$ cat src/rtl/sub_seq_pkg.sv
// Shared segment geometry and flag bit positions for the pipelined subtractor.
package sub_seq_pkg;
    localparam int SEG0_W   = 8;
    localparam int SEG1_W   = 8;
    localparam int SEG0_LSB = 0;
    localparam int SEG1_LSB = 8;
    localparam int SEG2_LSB = 16;

    localparam int FLAG_ZERO = 0;
    localparam int FLAG_NEG  = 1;
    localparam int FLAG_OVF  = 2;
endpackage

$ cat src/rtl/sub_seq_seg.sv
// Combinational subtract segment: {b_out, d} = a - b - b_in.
module sub_seq_seg #(
    parameter int W = 8
) (
    input  logic [W-1:0] a_i,
    input  logic [W-1:0] b_i,
    input  logic         b_in_i,
    output logic [W-1:0] d_o,
    output logic         b_out_o
);
    assign {b_out_o, d_o} = {1'b0, a_i} - {1'b0, b_i} - (W+1)'(b_in_i);
endmodule

$ cat src/rtl/sub_seq_pipe.sv
// Elastic 3-segment borrow-ripple subtractor with valid/ready on both sides.
// Optional {ovf,neg,zero} flags output when SUB_SEQ_FLAGS_EN is defined.
module sub_seq_pipe
    import sub_seq_pkg::*;
#(
    parameter int WIDTH = 32
) (
    input  logic             clk,
    input  logic             rst_n,
    input  logic             in_valid,
    output logic             in_ready,
    input  logic [WIDTH-1:0] in1,
    input  logic [WIDTH-1:0] in2,
    output logic             out_valid,
    input  logic             out_ready,
    output logic [WIDTH-1:0] diff,
    output logic             borrow_out
`ifdef SUB_SEQ_FLAGS_EN
    ,
    output logic [2:0]       flags
`endif
);
    localparam int SEG2_W = WIDTH - SEG2_LSB;

    // vld_q[0]=operand regs, [1]=seg0 done, [2]=seg1 done, [3]=output regs
    logic [3:0] vld_q;
    logic [3:0] en;

    logic [WIDTH-1:0]        s1_a_q, s1_b_q;
    logic [WIDTH-1:SEG1_LSB] s2_a_q, s2_b_q;
    logic [SEG0_W-1:0]       s2_d_q;
    logic                    s2_bw_q;
    logic [WIDTH-1:SEG2_LSB] s3_a_q, s3_b_q;
    logic [SEG2_LSB-1:0]     s3_d_q;
    logic                    s3_bw_q;
    logic [WIDTH-1:0]        diff_q;
    logic                    borrow_q;

    logic [SEG0_W-1:0] seg0_d;
    logic [SEG1_W-1:0] seg1_d;
    logic [SEG2_W-1:0] seg2_d;
    logic              seg0_bo, seg1_bo, seg2_bo;
    logic [WIDTH-1:0]  diff_d;

    always_comb begin
        en    = '0;
        en[3] = !vld_q[3] | out_ready;
        for (int i = 2; i >= 0; i--)
            en[i] = !vld_q[i] | en[i+1];
    end

    assign in_ready   = en[0];
    assign out_valid  = vld_q[3];
    assign diff       = diff_q;
    assign borrow_out = borrow_q;

    sub_seq_seg #(.W(SEG0_W)) u_seg0 (
        .a_i(s1_a_q[SEG0_LSB +: SEG0_W]), .b_i(s1_b_q[SEG0_LSB +: SEG0_W]),
        .b_in_i(1'b0), .d_o(seg0_d), .b_out_o(seg0_bo)
    );
    sub_seq_seg #(.W(SEG1_W)) u_seg1 (
        .a_i(s2_a_q[SEG1_LSB +: SEG1_W]), .b_i(s2_b_q[SEG1_LSB +: SEG1_W]),
        .b_in_i(s2_bw_q), .d_o(seg1_d), .b_out_o(seg1_bo)
    );
    sub_seq_seg #(.W(SEG2_W)) u_seg2 (
        .a_i(s3_a_q), .b_i(s3_b_q),
        .b_in_i(s3_bw_q), .d_o(seg2_d), .b_out_o(seg2_bo)
    );

    assign diff_d = {seg2_d, s3_d_q};

    always_ff @(posedge clk or negedge rst_n) begin
        if (!rst_n) begin
            vld_q <= '0;
        end else begin
            if (en[0]) vld_q[0] <= in_valid;
            for (int i = 1; i < 4; i++)
                if (en[i]) vld_q[i] <= vld_q[i-1];
        end
    end

    // Data regs only load on a real entry so a bubble never disturbs held values.
    always_ff @(posedge clk or negedge rst_n) begin
        if (!rst_n) begin
            s1_a_q   <= '0;
            s1_b_q   <= '0;
            s2_a_q   <= '0;
            s2_b_q   <= '0;
            s2_d_q   <= '0;
            s2_bw_q  <= 1'b0;
            s3_a_q   <= '0;
            s3_b_q   <= '0;
            s3_d_q   <= '0;
            s3_bw_q  <= 1'b0;
            diff_q   <= '0;
            borrow_q <= 1'b0;
        end else begin
            if (en[0] && in_valid) begin
                s1_a_q <= in1;
                s1_b_q <= in2;
            end
            if (en[1] && vld_q[0]) begin
                s2_a_q  <= s1_a_q[WIDTH-1:SEG1_LSB];
                s2_b_q  <= s1_b_q[WIDTH-1:SEG1_LSB];
                s2_d_q  <= seg0_d;
                s2_bw_q <= seg0_bo;
            end
            if (en[2] && vld_q[1]) begin
                s3_a_q  <= s2_a_q[WIDTH-1:SEG2_LSB];
                s3_b_q  <= s2_b_q[WIDTH-1:SEG2_LSB];
                s3_d_q  <= {seg1_d, s2_d_q};
                s3_bw_q <= seg1_bo;
            end
            if (en[3] && vld_q[2]) begin
                diff_q   <= diff_d;
                borrow_q <= seg2_bo;
            end
        end
    end

`ifdef SUB_SEQ_FLAGS_EN
    logic [2:0] flags_q;
    logic [2:0] flags_d;

    // Operand MSBs ride along in the top-segment operand regs.
    always_comb begin
        flags_d            = '0;
        flags_d[FLAG_ZERO] = (diff_d == '0);
        flags_d[FLAG_NEG]  = diff_d[WIDTH-1];
        flags_d[FLAG_OVF]  = (s3_a_q[WIDTH-1] ^ s3_b_q[WIDTH-1]) &
                             (s3_a_q[WIDTH-1] ^ diff_d[WIDTH-1]);
    end

    always_ff @(posedge clk or negedge rst_n) begin
        if (!rst_n)
            flags_q <= '0;
        else if (en[3] && vld_q[2])
            flags_q <= flags_d;
    end

    assign flags = flags_q;
`endif
endmodule

$ cat config.mk
export PLATFORM = ihp-sg13g2
export DESIGN_NAME = sub_seq_pipe
export DESIGN_NICKNAME = d
export VERILOG_FILES = /design/src/rtl/sub_seq_pkg.sv /design/src/rtl/sub_seq_seg.sv /design/src/rtl/sub_seq_pipe.sv
export SDC_FILE = /design/constraint.sdc
export NUM_CORES = 1
export LEC_CHECK = 0
export BUFFER_PORTS_ARGS = -buffer_cell sg13g2_buf_2
export CORE_AREA = 17 17 183 219
export DETAILED_ROUTE_END_ITERATION = 6
export DIE_AREA = 0 0 200 236
export PLACE_DENSITY_LB_ADDON = 0.2
export SYNTH_ARGS = -nofsm -noshare
export SYNTH_HDL_FRONTEND = slang
export SYNTH_HIERARCHICAL = 1
export SYNTH_SLANG_ARGS = --single-unit
export TNS_END_PERCENT = 100
$ cat constraint.sdc
create_clock -name clk -period 1.6 [get_ports clk]
set_clock_uncertainty 0.15 [all_clocks]
set_input_delay 0.24 -clock clk [delete_from_list [all_inputs] [get_ports clk]]
set_output_delay 0.24 -clock clk [all_outputs]
set_load 0.02 [all_outputs]
$ cat ihp-sg13g2_excerpts/config.mk
# From ihp-sg13g2/config.mk (excerpt)
# A value set with ?= is a default, which the design's own settings replace.
export DONT_USE_CELLS += \
sg13g2_lgcp_1 \
sg13g2_sighold \
sg13g2_slgcp_1 \
sg13g2_dfrbp_2
export IO_PLACER_V ?= Metal2
export IO_PLACER_H ?= Metal3
export CORE_MARGIN ?= 17.5
export PLACE_DENSITY ?= 0.65
export MIN_ROUTING_LAYER    ?= Metal2
export MAX_ROUTING_LAYER    ?= Metal5
$ cat ihp-sg13g2_excerpts/tech.lef
# From ihp-sg13g2/lef/sg13g2_tech.lef (excerpt)
LAYER Metal1
  TYPE ROUTING ;
  DIRECTION HORIZONTAL ;
  PITCH 0.42 ;
  WIDTH 0.16 ;
END Metal1
LAYER Metal2
  TYPE ROUTING ;
  DIRECTION VERTICAL ;
  PITCH 0.48 ;
  WIDTH 0.20 ;
END Metal2
LAYER Metal3
  TYPE ROUTING ;
  DIRECTION HORIZONTAL ;
  PITCH 0.42 ;
  WIDTH 0.20 ;
END Metal3
LAYER Metal4
  TYPE ROUTING ;
  DIRECTION VERTICAL ;
  PITCH 0.48 ;
  WIDTH 0.20 ;
END Metal4
LAYER Metal5
  TYPE ROUTING ;
  DIRECTION HORIZONTAL ;
  PITCH 0.42 ;
  WIDTH 0.20 ;
END Metal5
# From ihp-sg13g2/lef/sg13g2_stdcell.lef (excerpt)
SITE CoreSite
  CLASS CORE ;
  SIZE 0.48 BY 3.78 ;
END CoreSite
$ cat ihp-sg13g2_excerpts/setRC.tcl
# From ihp-sg13g2/setRC.tcl (excerpt)
# kohm/um and pF/um, for estimates until the routed wires are extracted.
set_layer_rc -layer Metal2 -resistance 2.53519E-03 -capacitance 1.69121E-04
set_layer_rc -layer Metal3 -resistance 1.54329E-03 -capacitance 1.82832E-04
set_layer_rc -layer Metal4 -resistance 6.31424E-04 -capacitance 1.66454E-04
set_layer_rc -layer Metal5 -resistance 6.84051E-04 -capacitance 8.57431E-05
set_wire_rc -signal -resistance 2.07259E-03 -capacitance 1.73072E-04
set_wire_rc -clock -resistance 2.48603E-03 -capacitance 1.44812E-04
$ cat ihp-sg13g2_excerpts/cells.lib
/* Parts of the Liberty data used for synthesis and timing (excerpt, values as in the source).
   Cells: for some kinds of gate, the type with the most instances after synthesis of the first run.
   Some cells of the worst setup path after synthesis of the first run are included. Delay tables
   are given for some arcs of that path, cut to the rows and columns near its slews and loads. Where
   several tables fit an arc's edges, the slowest sets its delay; tables that set no delay on this
   path are left out. Other cells, attributes and tables are omitted. */
/* ihp-sg13g2/lib/sg13g2_stdcell_typ_1p20V_25C.lib */
library (sg13g2_stdcell_typ_1p20V_25C) {
  delay_model : table_lookup;
  capacitive_load_unit (1,pf);
  leakage_power_unit : "1pW";
  time_unit : "1ns";
  voltage_unit : "1V";
  input_threshold_pct_fall : 50;
  input_threshold_pct_rise : 50;
  nom_temperature : 25;
  nom_voltage : 1.2;
  output_threshold_pct_fall : 50;
  output_threshold_pct_rise : 50;
  slew_lower_threshold_pct_fall : 20;
  slew_lower_threshold_pct_rise : 20;
  slew_upper_threshold_pct_fall : 80;
  slew_upper_threshold_pct_rise : 80;
  operating_conditions (sg13g2_stdcell_typ_1p20V_25C) {
    process : 1;
    temperature : 25;
    voltage : 1.2;
  }
  lu_table_template (TIMING_DELAY_7x7ds1) {
    variable_1 : input_net_transition;
    variable_2 : total_output_net_capacitance;
  }
  cell (sg13g2_a221oi_1) {
    area : 14.5152;
    pin (Y) {
      direction : "output";
      function : "!((A1*A2)+(B1*B2)+C1)";
      timing () {
        related_pin : "B2";
        timing_sense : negative_unate;
        timing_type : combinational;
        when : "(A1 * !A2 * B1 * !C1)";
        cell_rise (TIMING_DELAY_7x7ds1) {
          index_1 ("0.0186, 0.0966");
          index_2 ("0.001, 0.0234");
          values ( \
            "0.107336, 0.3069", \
            "0.136267, 0.33759" \
          );
        }
      }
    }
    pin (A1) {
      direction : "input";
      capacitance : 0.00296655;
      rise_capacitance : 0.00294125;
      fall_capacitance : 0.00299185;
    }
    pin (A2) {
      direction : "input";
      capacitance : 0.00300247;
      rise_capacitance : 0.00305076;
      fall_capacitance : 0.00295419;
    }
    pin (B1) {
      direction : "input";
      capacitance : 0.00292453;
      rise_capacitance : 0.00291621;
      fall_capacitance : 0.00293285;
    }
    pin (B2) {
      direction : "input";
      capacitance : 0.00302059;
      rise_capacitance : 0.00308525;
      fall_capacitance : 0.00295594;
    }
    pin (C1) {
      direction : "input";
      capacitance : 0.0028559;
      rise_capacitance : 0.00293337;
      fall_capacitance : 0.00277843;
    }
  }
  cell (sg13g2_dfrbpq_1) {
    area : 48.9888;
    cell_leakage_power : 510.516;
    pin (Q) {
      direction : "output";
      function : "IQ";
      timing () {
        related_pin : "CLK";
        timing_sense : non_unate;
        timing_type : rising_edge;
        cell_fall (TIMING_DELAY_7x7ds1) {
          index_1 ("0.0186, 0.0966");
          index_2 ("0.001, 0.0234");
          values ( \
            "0.154285, 0.209118", \
            "0.191894, 0.246853" \
          );
        }
      }
    }
    pin (CLK) {
      direction : "input";
      capacitance : 0.00276968;
      rise_capacitance : 0.00296935;
      fall_capacitance : 0.00253673;
    }
    pin (D) {
      direction : "input";
      capacitance : 0.00141962;
      rise_capacitance : 0.00140953;
      fall_capacitance : 0.00142972;
    }
    pin (RESET_B) {
      direction : "input";
      capacitance : 0.00508666;
      rise_capacitance : 0.00509659;
      fall_capacitance : 0.00507838;
    }
    ff (IQ,IQN) {
      clear : "RESET_B'";
      clocked_on : "CLK";
      next_state : "D";
    }
  }
  cell (sg13g2_mux2_1) {
    area : 18.144;
    cell_leakage_power : 246.339;
    pin (X) {
      direction : "output";
      function : "(!S*A0)+(S*A1)";
      timing () {
        related_pin : "A0";
        timing_sense : positive_unate;
        timing_type : combinational;
        cell_fall (TIMING_DELAY_7x7ds1) {
          index_1 ("0.0186, 0.0966");
          index_2 ("0.001, 0.0234");
          values ( \
            "0.0971854, 0.171616", \
            "0.128783, 0.204304" \
          );
        }
      }
    }
    pin (A0) {
      direction : "input";
      capacitance : 0.00278055;
      rise_capacitance : 0.00282301;
      fall_capacitance : 0.00273808;
    }
    pin (A1) {
      direction : "input";
      capacitance : 0.00288461;
      rise_capacitance : 0.0029269;
      fall_capacitance : 0.00284232;
    }
    pin (S) {
      direction : "input";
      capacitance : 0.00505031;
      rise_capacitance : 0.00509659;
      fall_capacitance : 0.00500403;
    }
  }
  cell (sg13g2_nand2b_2) {
    area : 14.5152;
    pin (Y) {
      direction : "output";
      function : "!(!A_N*B)";
      timing () {
        related_pin : "B";
        timing_sense : negative_unate;
        timing_type : combinational;
        cell_fall (TIMING_DELAY_7x7ds1) {
          index_1 ("0.174, 0.3294");
          index_2 ("0.001, 0.0468");
          values ( \
            "0.0602434, 0.206255", \
            "0.0761152, 0.262702" \
          );
        }
      }
    }
    pin (A_N) {
      direction : "input";
      capacitance : 0.00219968;
      rise_capacitance : 0.00223209;
      fall_capacitance : 0.00216728;
    }
    pin (B) {
      direction : "input";
      capacitance : 0.00561566;
      rise_capacitance : 0.00570838;
      fall_capacitance : 0.00552294;
    }
  }
  cell (sg13g2_o21ai_1) {
    area : 9.072;
    pin (Y) {
      direction : "output";
      function : "!((A1+A2)*B1)";
      timing () {
        related_pin : "A1";
        timing_sense : negative_unate;
        timing_type : combinational;
        cell_fall (TIMING_DELAY_7x7ds1) {
          index_1 ("0.0966, 0.174, 0.3294");
          index_2 ("0.001, 0.0234, 0.039");
          values ( \
            "0.0732122, 0.176555, 0.241735", \
            "0.089886, 0.206298, 0.274053", \
            "0.11147, 0.254549, 0.329951" \
          );
        }
      }
    }
    pin (A1) {
      direction : "input";
      capacitance : 0.00337155;
      rise_capacitance : 0.00346418;
      fall_capacitance : 0.00327892;
    }
    pin (A2) {
      direction : "input";
      capacitance : 0.0033406;
      rise_capacitance : 0.00352754;
      fall_capacitance : 0.00315366;
    }
    pin (B1) {
      direction : "input";
      capacitance : 0.00320963;
      rise_capacitance : 0.00329962;
      fall_capacitance : 0.00311964;
    }
  }
  cell (sg13g2_or4_1) {
    area : 14.5152;
    pin (X) {
      direction : "output";
      function : "(A+B+C+D)";
      timing () {
        related_pin : "D";
        timing_sense : positive_unate;
        timing_type : combinational;
        cell_rise (TIMING_DELAY_7x7ds1) {
          index_1 ("0.174, 0.3294");
          index_2 ("0.001, 0.0234");
          values ( \
            "0.11793, 0.186683", \
            "0.150864, 0.222901" \
          );
        }
      }
    }
    pin (A) {
      direction : "input";
      capacitance : 0.00258785;
      rise_capacitance : 0.00260102;
      fall_capacitance : 0.00257468;
    }
    pin (B) {
      direction : "input";
      capacitance : 0.00249715;
      rise_capacitance : 0.00253225;
      fall_capacitance : 0.00246206;
    }
    pin (C) {
      direction : "input";
      capacitance : 0.00246439;
      rise_capacitance : 0.00251537;
      fall_capacitance : 0.00241342;
    }
    pin (D) {
      direction : "input";
      capacitance : 0.00238229;
      rise_capacitance : 0.00248657;
      fall_capacitance : 0.00227801;
    }
  }
  cell (sg13g2_xnor2_1) {
    area : 14.5152;
    cell_leakage_power : 194.767;
    pin (Y) {
      direction : "output";
      function : "!(A^B)";
    }
    pin (A) {
      direction : "input";
      capacitance : 0.00562179;
      rise_capacitance : 0.00565498;
      fall_capacitance : 0.0055886;
    }
    pin (B) {
      direction : "input";
      capacitance : 0.00508831;
      rise_capacitance : 0.00510961;
      fall_capacitance : 0.00506701;
    }
  }
}
Use of the excerpt's cells after synthesis of the first run
- cells by type (cell type ; count ; area (um^2)):
    dfrbpq_1 ; 207 ; 10140.7
    mux2_1 ; 200 ; 3628.8
    xnor2_1 ; 36 ; 522.5
    o21ai_1 ; 21 ; 190.5
    a221oi_1 ; 4 ; 58.1
    nand2b_2 ; 1 ; 14.5
    or4_1 ; 1 ; 14.5
    types not in the excerpt (32) ; 248 ; 2703.2
    total ; 718 ; 17272.8

Slew, load and delay along the worst setup path after synthesis of the first run
OpenSTA, ideal clock, no wires.
- path kind: reg-to-reg
- launch clock arrival: 0.0000 ns
- arcs (cell type ; arc ; transitions ; input transition (ns) ; fanout ; output load (pF) ; cell delay (ns) ; output arrival (ns)):
    dfrbpq_1 ; CLK->Q ; rise->fall ; 0.0000 ; 5 ; 0.0130 ; 0.1748 ; 0.1748
    nand2b_1 ; A_N->Y ; fall->fall ; 0.0490 ; 2 ; 0.0060 ; 0.0969 ; 0.2717
    a221oi_1 ; B1->Y ; fall->rise ; 0.0535 ; 1 ; 0.0035 ; 0.1296 ; 0.4013
    o21ai_1 ; A1->Y ; rise->fall ; 0.1146 ; 3 ; 0.0081 ; 0.1108 ; 0.5121
    a21o_1 ; A2->X ; fall->fall ; 0.0753 ; 1 ; 0.0030 ; 0.1292 ; 0.6413
    a22oi_1 ; A2->Y ; fall->rise ; 0.0284 ; 5 ; 0.0205 ; 0.1794 ; 0.8207
    nand2b_2 ; B->Y ; rise->fall ; 0.2086 ; 2 ; 0.0060 ; 0.0806 ; 0.9013
    a221oi_1 ; B2->Y ; fall->rise ; 0.0607 ; 3 ; 0.0090 ; 0.1946 ; 1.0959
    or4_1 ; D->X ; rise->rise ; 0.1817 ; 1 ; 0.0031 ; 0.1260 ; 1.2219
    nand4_1 ; B->Y ; rise->fall ; 0.0328 ; 1 ; 0.0027 ; 0.0898 ; 1.3118
    mux2_1 ; A0->X ; fall->fall ; 0.0730 ; 1 ; 0.0014 ; 0.1206 ; 1.4324
- arrival time: 1.4324 ns
- required time: 1.3279 ns
- path slack: -0.1045 ns

==> run summary, run 1 <==
WP buf/inv = 2
run status = complete, but fails checks
Die H = 236 um
net switching power = 4420 uW
Critical Path RT = 1.63 ns
critical path class = register to register
core area = 32600 sq um
worst vdd ir = 6070 uV
CP delay by family, top = compound AO/OA/AOI/OAI gates
YS warnings = 6
HP Class = input pin to register
GRT overflow = 0
# DRC = 0
cells after synthesis = 718
routability cong. = 0.503
share of the cycle needed by the critical path after routing = 113%
largest stage delay on the critical path = 0.20 ns
footprint of the multi-input gates = 6550 sq um
wl on Metal2 = 16000 um
maximum buffer depth of the clock tree = 3
placed inst area = 18900 sq um
Worst setup SP type = register
Metal4 Routed Length = 886 um
syn avg cell area = 24.1 sq um
top post-synthesis cells by count = 207 x dfrbpq_1, 200 x mux2_1, 36 x xnor2_1
fin worst setup slack = -0.208 ns
Clock Power Share = 21.6%
fraction of layout cells with a size suffix above 1 = 19.3%
endpoints failing hold = 0
critical path, cell by cell = buf_1 -> a221oi_1 -> nand2b_1 -> a21o_1 -> a22oi_1 -> buf_2 -> a221oi_1 -> nor3_1 -> o21ai_1 -> a21o_1 -> mux2_1
Routed WL = 27600 um
global-route wire length before repair = 44000 um
Initial Util = 53.1%
synthesized area = 17300 sq um
Antenna Nets Post-Route = 0
violated checks = setup timing
logic gate share of total power = 26.8%
area delta synth->final = 24.2%
synth unique cells = 39
Synth area leader = dfrbpq_1
clk sink count = 207
Metal3 WL = 10700 um
post-layout util = 65.9%
Worst slew margin = 83.2%
wire length per cell = 26.7 um
Max Slew Vio Count = 0
Layout Cell Area excl Fill = 21500 sq um
Critical Path AT = 1.84 ns
FP Rows = 52
Final min period = 1.81 ns
Max Cap Viol = 0
FMAX = 553 MHz
dpl hpwl = 20900 um
Tapcells = 0
PortBufs = 102
CTS clk-pin slew, worst paths = 0.03 ns
Primary FF master, synth = dfrbpq_1
Sw Ratio = 22.8%
fin cells = 1036
Total Power = 19400 uW
DRT iter0 DRCs = 318
total clock buffers created by CTS = 31
Fillers = 1416
pwr/cell area = 902 nW/um^2
Vias = 6111
CP max FO = 5
vias per cell = 5.90
largest net degree at the start of global routing = 9
Worst-Margin Slew = 0.421 ns
Placed Instances = 926
CTS Root Cell = buf_8
top post-synthesis cells by area = dfrbpq_1 59%, mux2_1 21%, xnor2_1 3.0%
sequential cell area = 10100 sq um
ant diodes = 0
CTS tree = done
# H-tree levels = 2
Power Internal = 14900 uW
Clk Latency, worst-skew pair = 0.29 ns
Overall Global Routing Usage = 7.87%
pins over their fanout limit = 0
top-level I/O count = 103
#FFs+latches synth = 207
Pleak = 0.893 uW
Seq/Total Area, Yosys = 58.7%
die area = 47200 sq um
most frequent cell after synthesis = dfrbpq_1
antenna violations before repair = 0
RSZ-0062 raised after global routing = true
vias in the first global route = 6584
nets = 1103
crit end category = register
TNS Setup = -1.68 ns
CP max-delay cell = a221oi_1
DIE WIDTH = 200 um
Finish-stage setup viols = 12
Reg power frac = 51.7%
post-synth top area share = 58.7%
drt pass-1 iters = 4
==> registers in the layout (all words and copies together), names as in the netlist <==
register / cells
s1_b_q: 32
s3_d_q: 16
s2_a_q: 24
vld_q: 4
diff: 32
s3_bw_q: 1
s2_bw_q: 1
s2_b_q: 24
borrow_out: 1
s2_d_q: 8
s3_a_q: 16
s1_a_q: 32
s3_b_q: 16
==> worst reg2reg max path: cells and delay by family (launching register included) <==
kind,cells,stage delay [ns]
AOI/OAI and AO/OA,6,0.86
muxes,1,0.09
and+or+nand+nor,2,0.21
buffers and inverters,2,0.19
DFF,1,0.19
==> kinds of logic after synthesis <==
family / synth area share [%]
flops: 58.7
mux: 21.5
simple gates: 8.29
compound gates: 3.46
xor+xnor: 4.45
buf+inv: 3.57
other cells: 0.0420
==> layout by cell type (no fill, tap or decap), types with 7 or more instances in the layout <==
master / n
dfrbpq_1: 204
mux2_1: 200
buf_2: 121
buf_1: 101
dlygate4sd3_1: 65
xnor2_1: 36
nand2b_1: 29
buf_16: 28
nor2b_1: 28
nor2_1: 23
nand2_1: 22
o21ai_1: 21
buf_8: 19
inv_1: 17
xor2_1: 17
nand3_1: 15
a21oi_1: 12
nor3_1: 10
a22oi_1: 8
a21oi_2: 7
==> repair_timing <==
action / 4_1_cts / 5_1_grt
setup endpoints to repair: 10 / 12
gates resized for setup: 7 / 7
setup buffers: 9 / 7
hold endpoints to repair: 64 / 1
pin swaps: 4 / 11
hold buffers: 64 / 1
==> cell type report <==
type,count,share of cell area (%)
tie,3,0.101
clock buffer,33,6.47
timing repair buffer,304,15.2
clock inverter,1,0.0254
inverter,16,0.406
sequential,207,47.3
multi-input combinational,472,30.5
==> through the flow <==
stage / setup WS [ns] / hold WS (ns)
after CTS: -0.196 / 0.00904
after floorplan: -0.0757 / 0.123
after detailed placement: -0.220 / 0.157
final: -0.208 / 0.0410
after global routing: -0.312 / 0.0427
after global placement: -0.127 / 0.136
==> power by group through the flow <==
stage / clock network [uW] / registers, uW / logic, uW
2_1_floorplan: 0 / 10100 / 3280
4_1_cts: 4220 / 10000 / 5090
3_3_place_gp: 0 / 10000 / 4710
6_report: 4180 / 10000 / 5190
3_5_place_dp: 0 / 10100 / 4870
5_1_grt: 4400 / 10200 / 5640
==> routing by layer <==
| layer | global-route usage [%] | vias to the layer above | part of all wire [%] |
|---|---|---|---|
| Metal3 | 11.2 | 114 | 39 |
| Metal5 | 0 | - | 0 |
| Metal1 | - | 3322 | - |
| Metal4 | 0.608 | 0 | 3.2 |
| Metal2 | 20.7 | 2675 | 58 |
==> worst paths after layout <==
kind | from | endpoint | slack, ns | cells after the start
max in group asynchronous | rst_n | s3_a_q[21] | 0.72 | 4
min in group asynchronous | rst_n | s1_a_q[1] | 0.06 | 1
min | out_ready | vld_q[2] | 0.04 | 4
max reg2reg | s3_a_q[17] | borrow_out | -0.21 | 11
max | s3_a_q[17] | borrow_out | -0.21 | 11
min reg2reg | s1_a_q[11] | s2_a_q[11] | 0.16 | 1
(Power assumes the default switching activity.)
==> run 2, diff against run 1 <==
Settings changed: GPL_TIMING_DRIVEN set to 0, PLACE_DENSITY set to 0.78, PLACE_DENSITY_LB_ADDON 0.2 to unset, SKIP_CTS_REPAIR_TIMING set to 1.
==> run 2 against run 1 <==
The run still ends with setup timing unresolved. Sequential cell count stayed put. Largest power group unchanged. Clock-buffer cell count stayed put. Utilization is 0.35 points lower. First-iteration DRC count is 4.7% lower.
==> run summary, run 2 (same netlist as run 1, synthesis figures left out) <==
Fillers = 1405
die area = 47200 sq um
run status = complete, but fails checks
Tapcells = 0
Worst setup SP type = register
clk sink count = 207
DIE WIDTH = 200 um
vias per cell = 6.04
drt pass-1 iters = 4
HP Class = input pin to register
most frequent CP cell = a221oi_1
worst vdd ir = 20400 uV
core area = 32600 sq um
violated checks = setup timing
Clk Latency, worst-skew pair = 0.30 ns
Max Cap Viol = 0
CTS Root Cell = buf_8
crit end category = register
DRT iter0 DRCs = 303
nets = 1060
Final min period = 1.91 ns
largest stage delay on the critical path = 0.21 ns
TNS Setup = -1.55 ns
Metal4 Routed Length = 640 um
ant diodes = 0
FMAX = 525 MHz
# H-tree levels = 2
CP max-delay cell = a221oi_1
Routed WL = 29100 um
Critical Path RT = 1.63 ns
setup slack, reg-to-reg = -0.31 ns
endpoints failing hold = 0
FP Rows = 52
fraction of layout cells with a size suffix above 1 = 20.4%
antenna violations before repair = 0
CP max FO = 5
dpl hpwl = 21800 um
GRT overflow = 0
Worst-Margin Slew = 0.295 ns
vias in the first global route = 5970
CTS clk-pin slew, worst paths = 0.03 ns
Max Slew Vio Count = 0
CP startpoint = s3_b_q[16]
Die H = 236 um
largest net degree at the start of global routing = 9
Placed Instances = 881
Setup WS pre-CTS = -0.669 ns
wl on Metal2 = 17000 um
Initial Util = 53.1%
most frequent cells in the layout = 203 x dfrbpq_1, 200 x mux2_1, 111 x buf_2
routability cong. = 0.498
pwr/cell area = 893 nW/um^2
RSZ-0062 raised after global routing = true
Vias = 6001
Reg-to-Reg Start = s3_b_q[16]
# DRC = 0
Worst slew margin = 88.2%
wire length per cell = 29.3 um
Critical Path AT = 1.93 ns
maximum buffer depth of the clock tree = 3
total clock buffers created by CTS = 31
PortBufs = 102
top-level I/O count = 103
Overall Global Routing Usage = 7.85%
area delta synth->final = 23.6%
fin cells = 993
global-route wire length before repair = 42600 um
R2R depth = 12
Reg-to-Reg End = diff[26]
Pleak = 0.903 uW
Antenna Nets Post-Route = 0
Metal3 WL = 11400 um
Min-Delay Startpoint = in2[22]
Finish-stage setup viols = 10
pins over their fanout limit = 0
fin worst setup slack = -0.306 ns
CTS tree = done
critical path, cell by cell = nand2b_1 -> a221oi_1 -> o21ai_1 -> a21o_1 -> a22oi_1 -> buf_4 -> nand2b_2 -> a221oi_1 -> buf_1 -> nor2_1 -> xor2_1 -> mux2_1
critical path class = register to register
most common cell after layout, fill and taps aside = dfrbpq_1
share of the cycle needed by the critical path after routing = 119%
crit path to = diff[26]
-- run 2: cell count changes in the layout (fill, tap and decap cells not counted), moves of 3 or more --
cell and change:
nand2_2 +3, nand2_1 -3, buf_8 -8, buf_16 +7
buf_4 +11, buf_2 -10, buf_1 -42
-- run 2: final cells by class --
cell class / instances / area, sq um / share of cell area [%]
Clock buffer: 33 / 1390 / 6.50
Tie cell: 3 / 21.8 / 0.102
Multi-Input combinational cell: 472 / 6550 / 30.7
Buffer: 21 / 523 / 2.45
Sequential cell: 207 / 10100 / 47.5
Timing Repair Buffer: 240 / 2620 / 12.3
Inverter: 16 / 87.1 / 0.408
Clock inverter: 1 / 5.44 / 0.0255
-- run 2: how the worst min path moves through the flow --
stage	endpoint	slack [ns]	cells after the start
floorplan	vld_q[1]	0.12	1
CTS	s1_a_q[12]	-0.04	2
global placement	vld_q[1]	0.13	1
global route	s1_b_q[22]	0.005	2
detailed placement	vld_q[1]	0.15	1
finish	s1_b_q[22]	0.01	2
-- run 2: report_power, final --
| group | switching [uW] | internal (uW) |
|---|---|---|
| registers | 806 | 9230 |
| logic | 2050 | 2760 |
| clock network | 1440 | 2760 |
-- run 2: per-stage QoR --
| step | area (sq um) | hold slack (ns) | util [%] | total power, uW |
|---|---|---|---|---|
| finish | 21300 | 0.0135 | 65.6 | 19100 |
| global route | 21300 | 0.00538 | 65.6 | 19900 |
| CTS | 20000 | -0.0410 | 61.6 | 18800 |
| detailed placement | 18600 | 0.146 | 57.3 | 14600 |
| global placement | 18200 | 0.132 | 56.0 | 14400 |
| floorplan | 17300 | 0.123 | - | 13300 |
-- run 2: critical path: cells and delay by family (launching register included) --
family,cells,cell delay [ns]
buffers and inverters,2,0.26
DFF,1,0.19
xor gates and xnor gates,1,0.10
and+or+nand+nor,3,0.20
AOI/OAI and AO/OA,5,0.77
muxes,1,0.11
-- run 2: per-layer routing --
| layer | GRT usage [%] | part of all wire, % |
|---|---|---|
| Metal2 | 21.0 | 59 |
| Metal3 | 11.4 | 39 |
| Metal4 | 0.0935 | 2.2 |
| Metal5 | 0 | 0 |
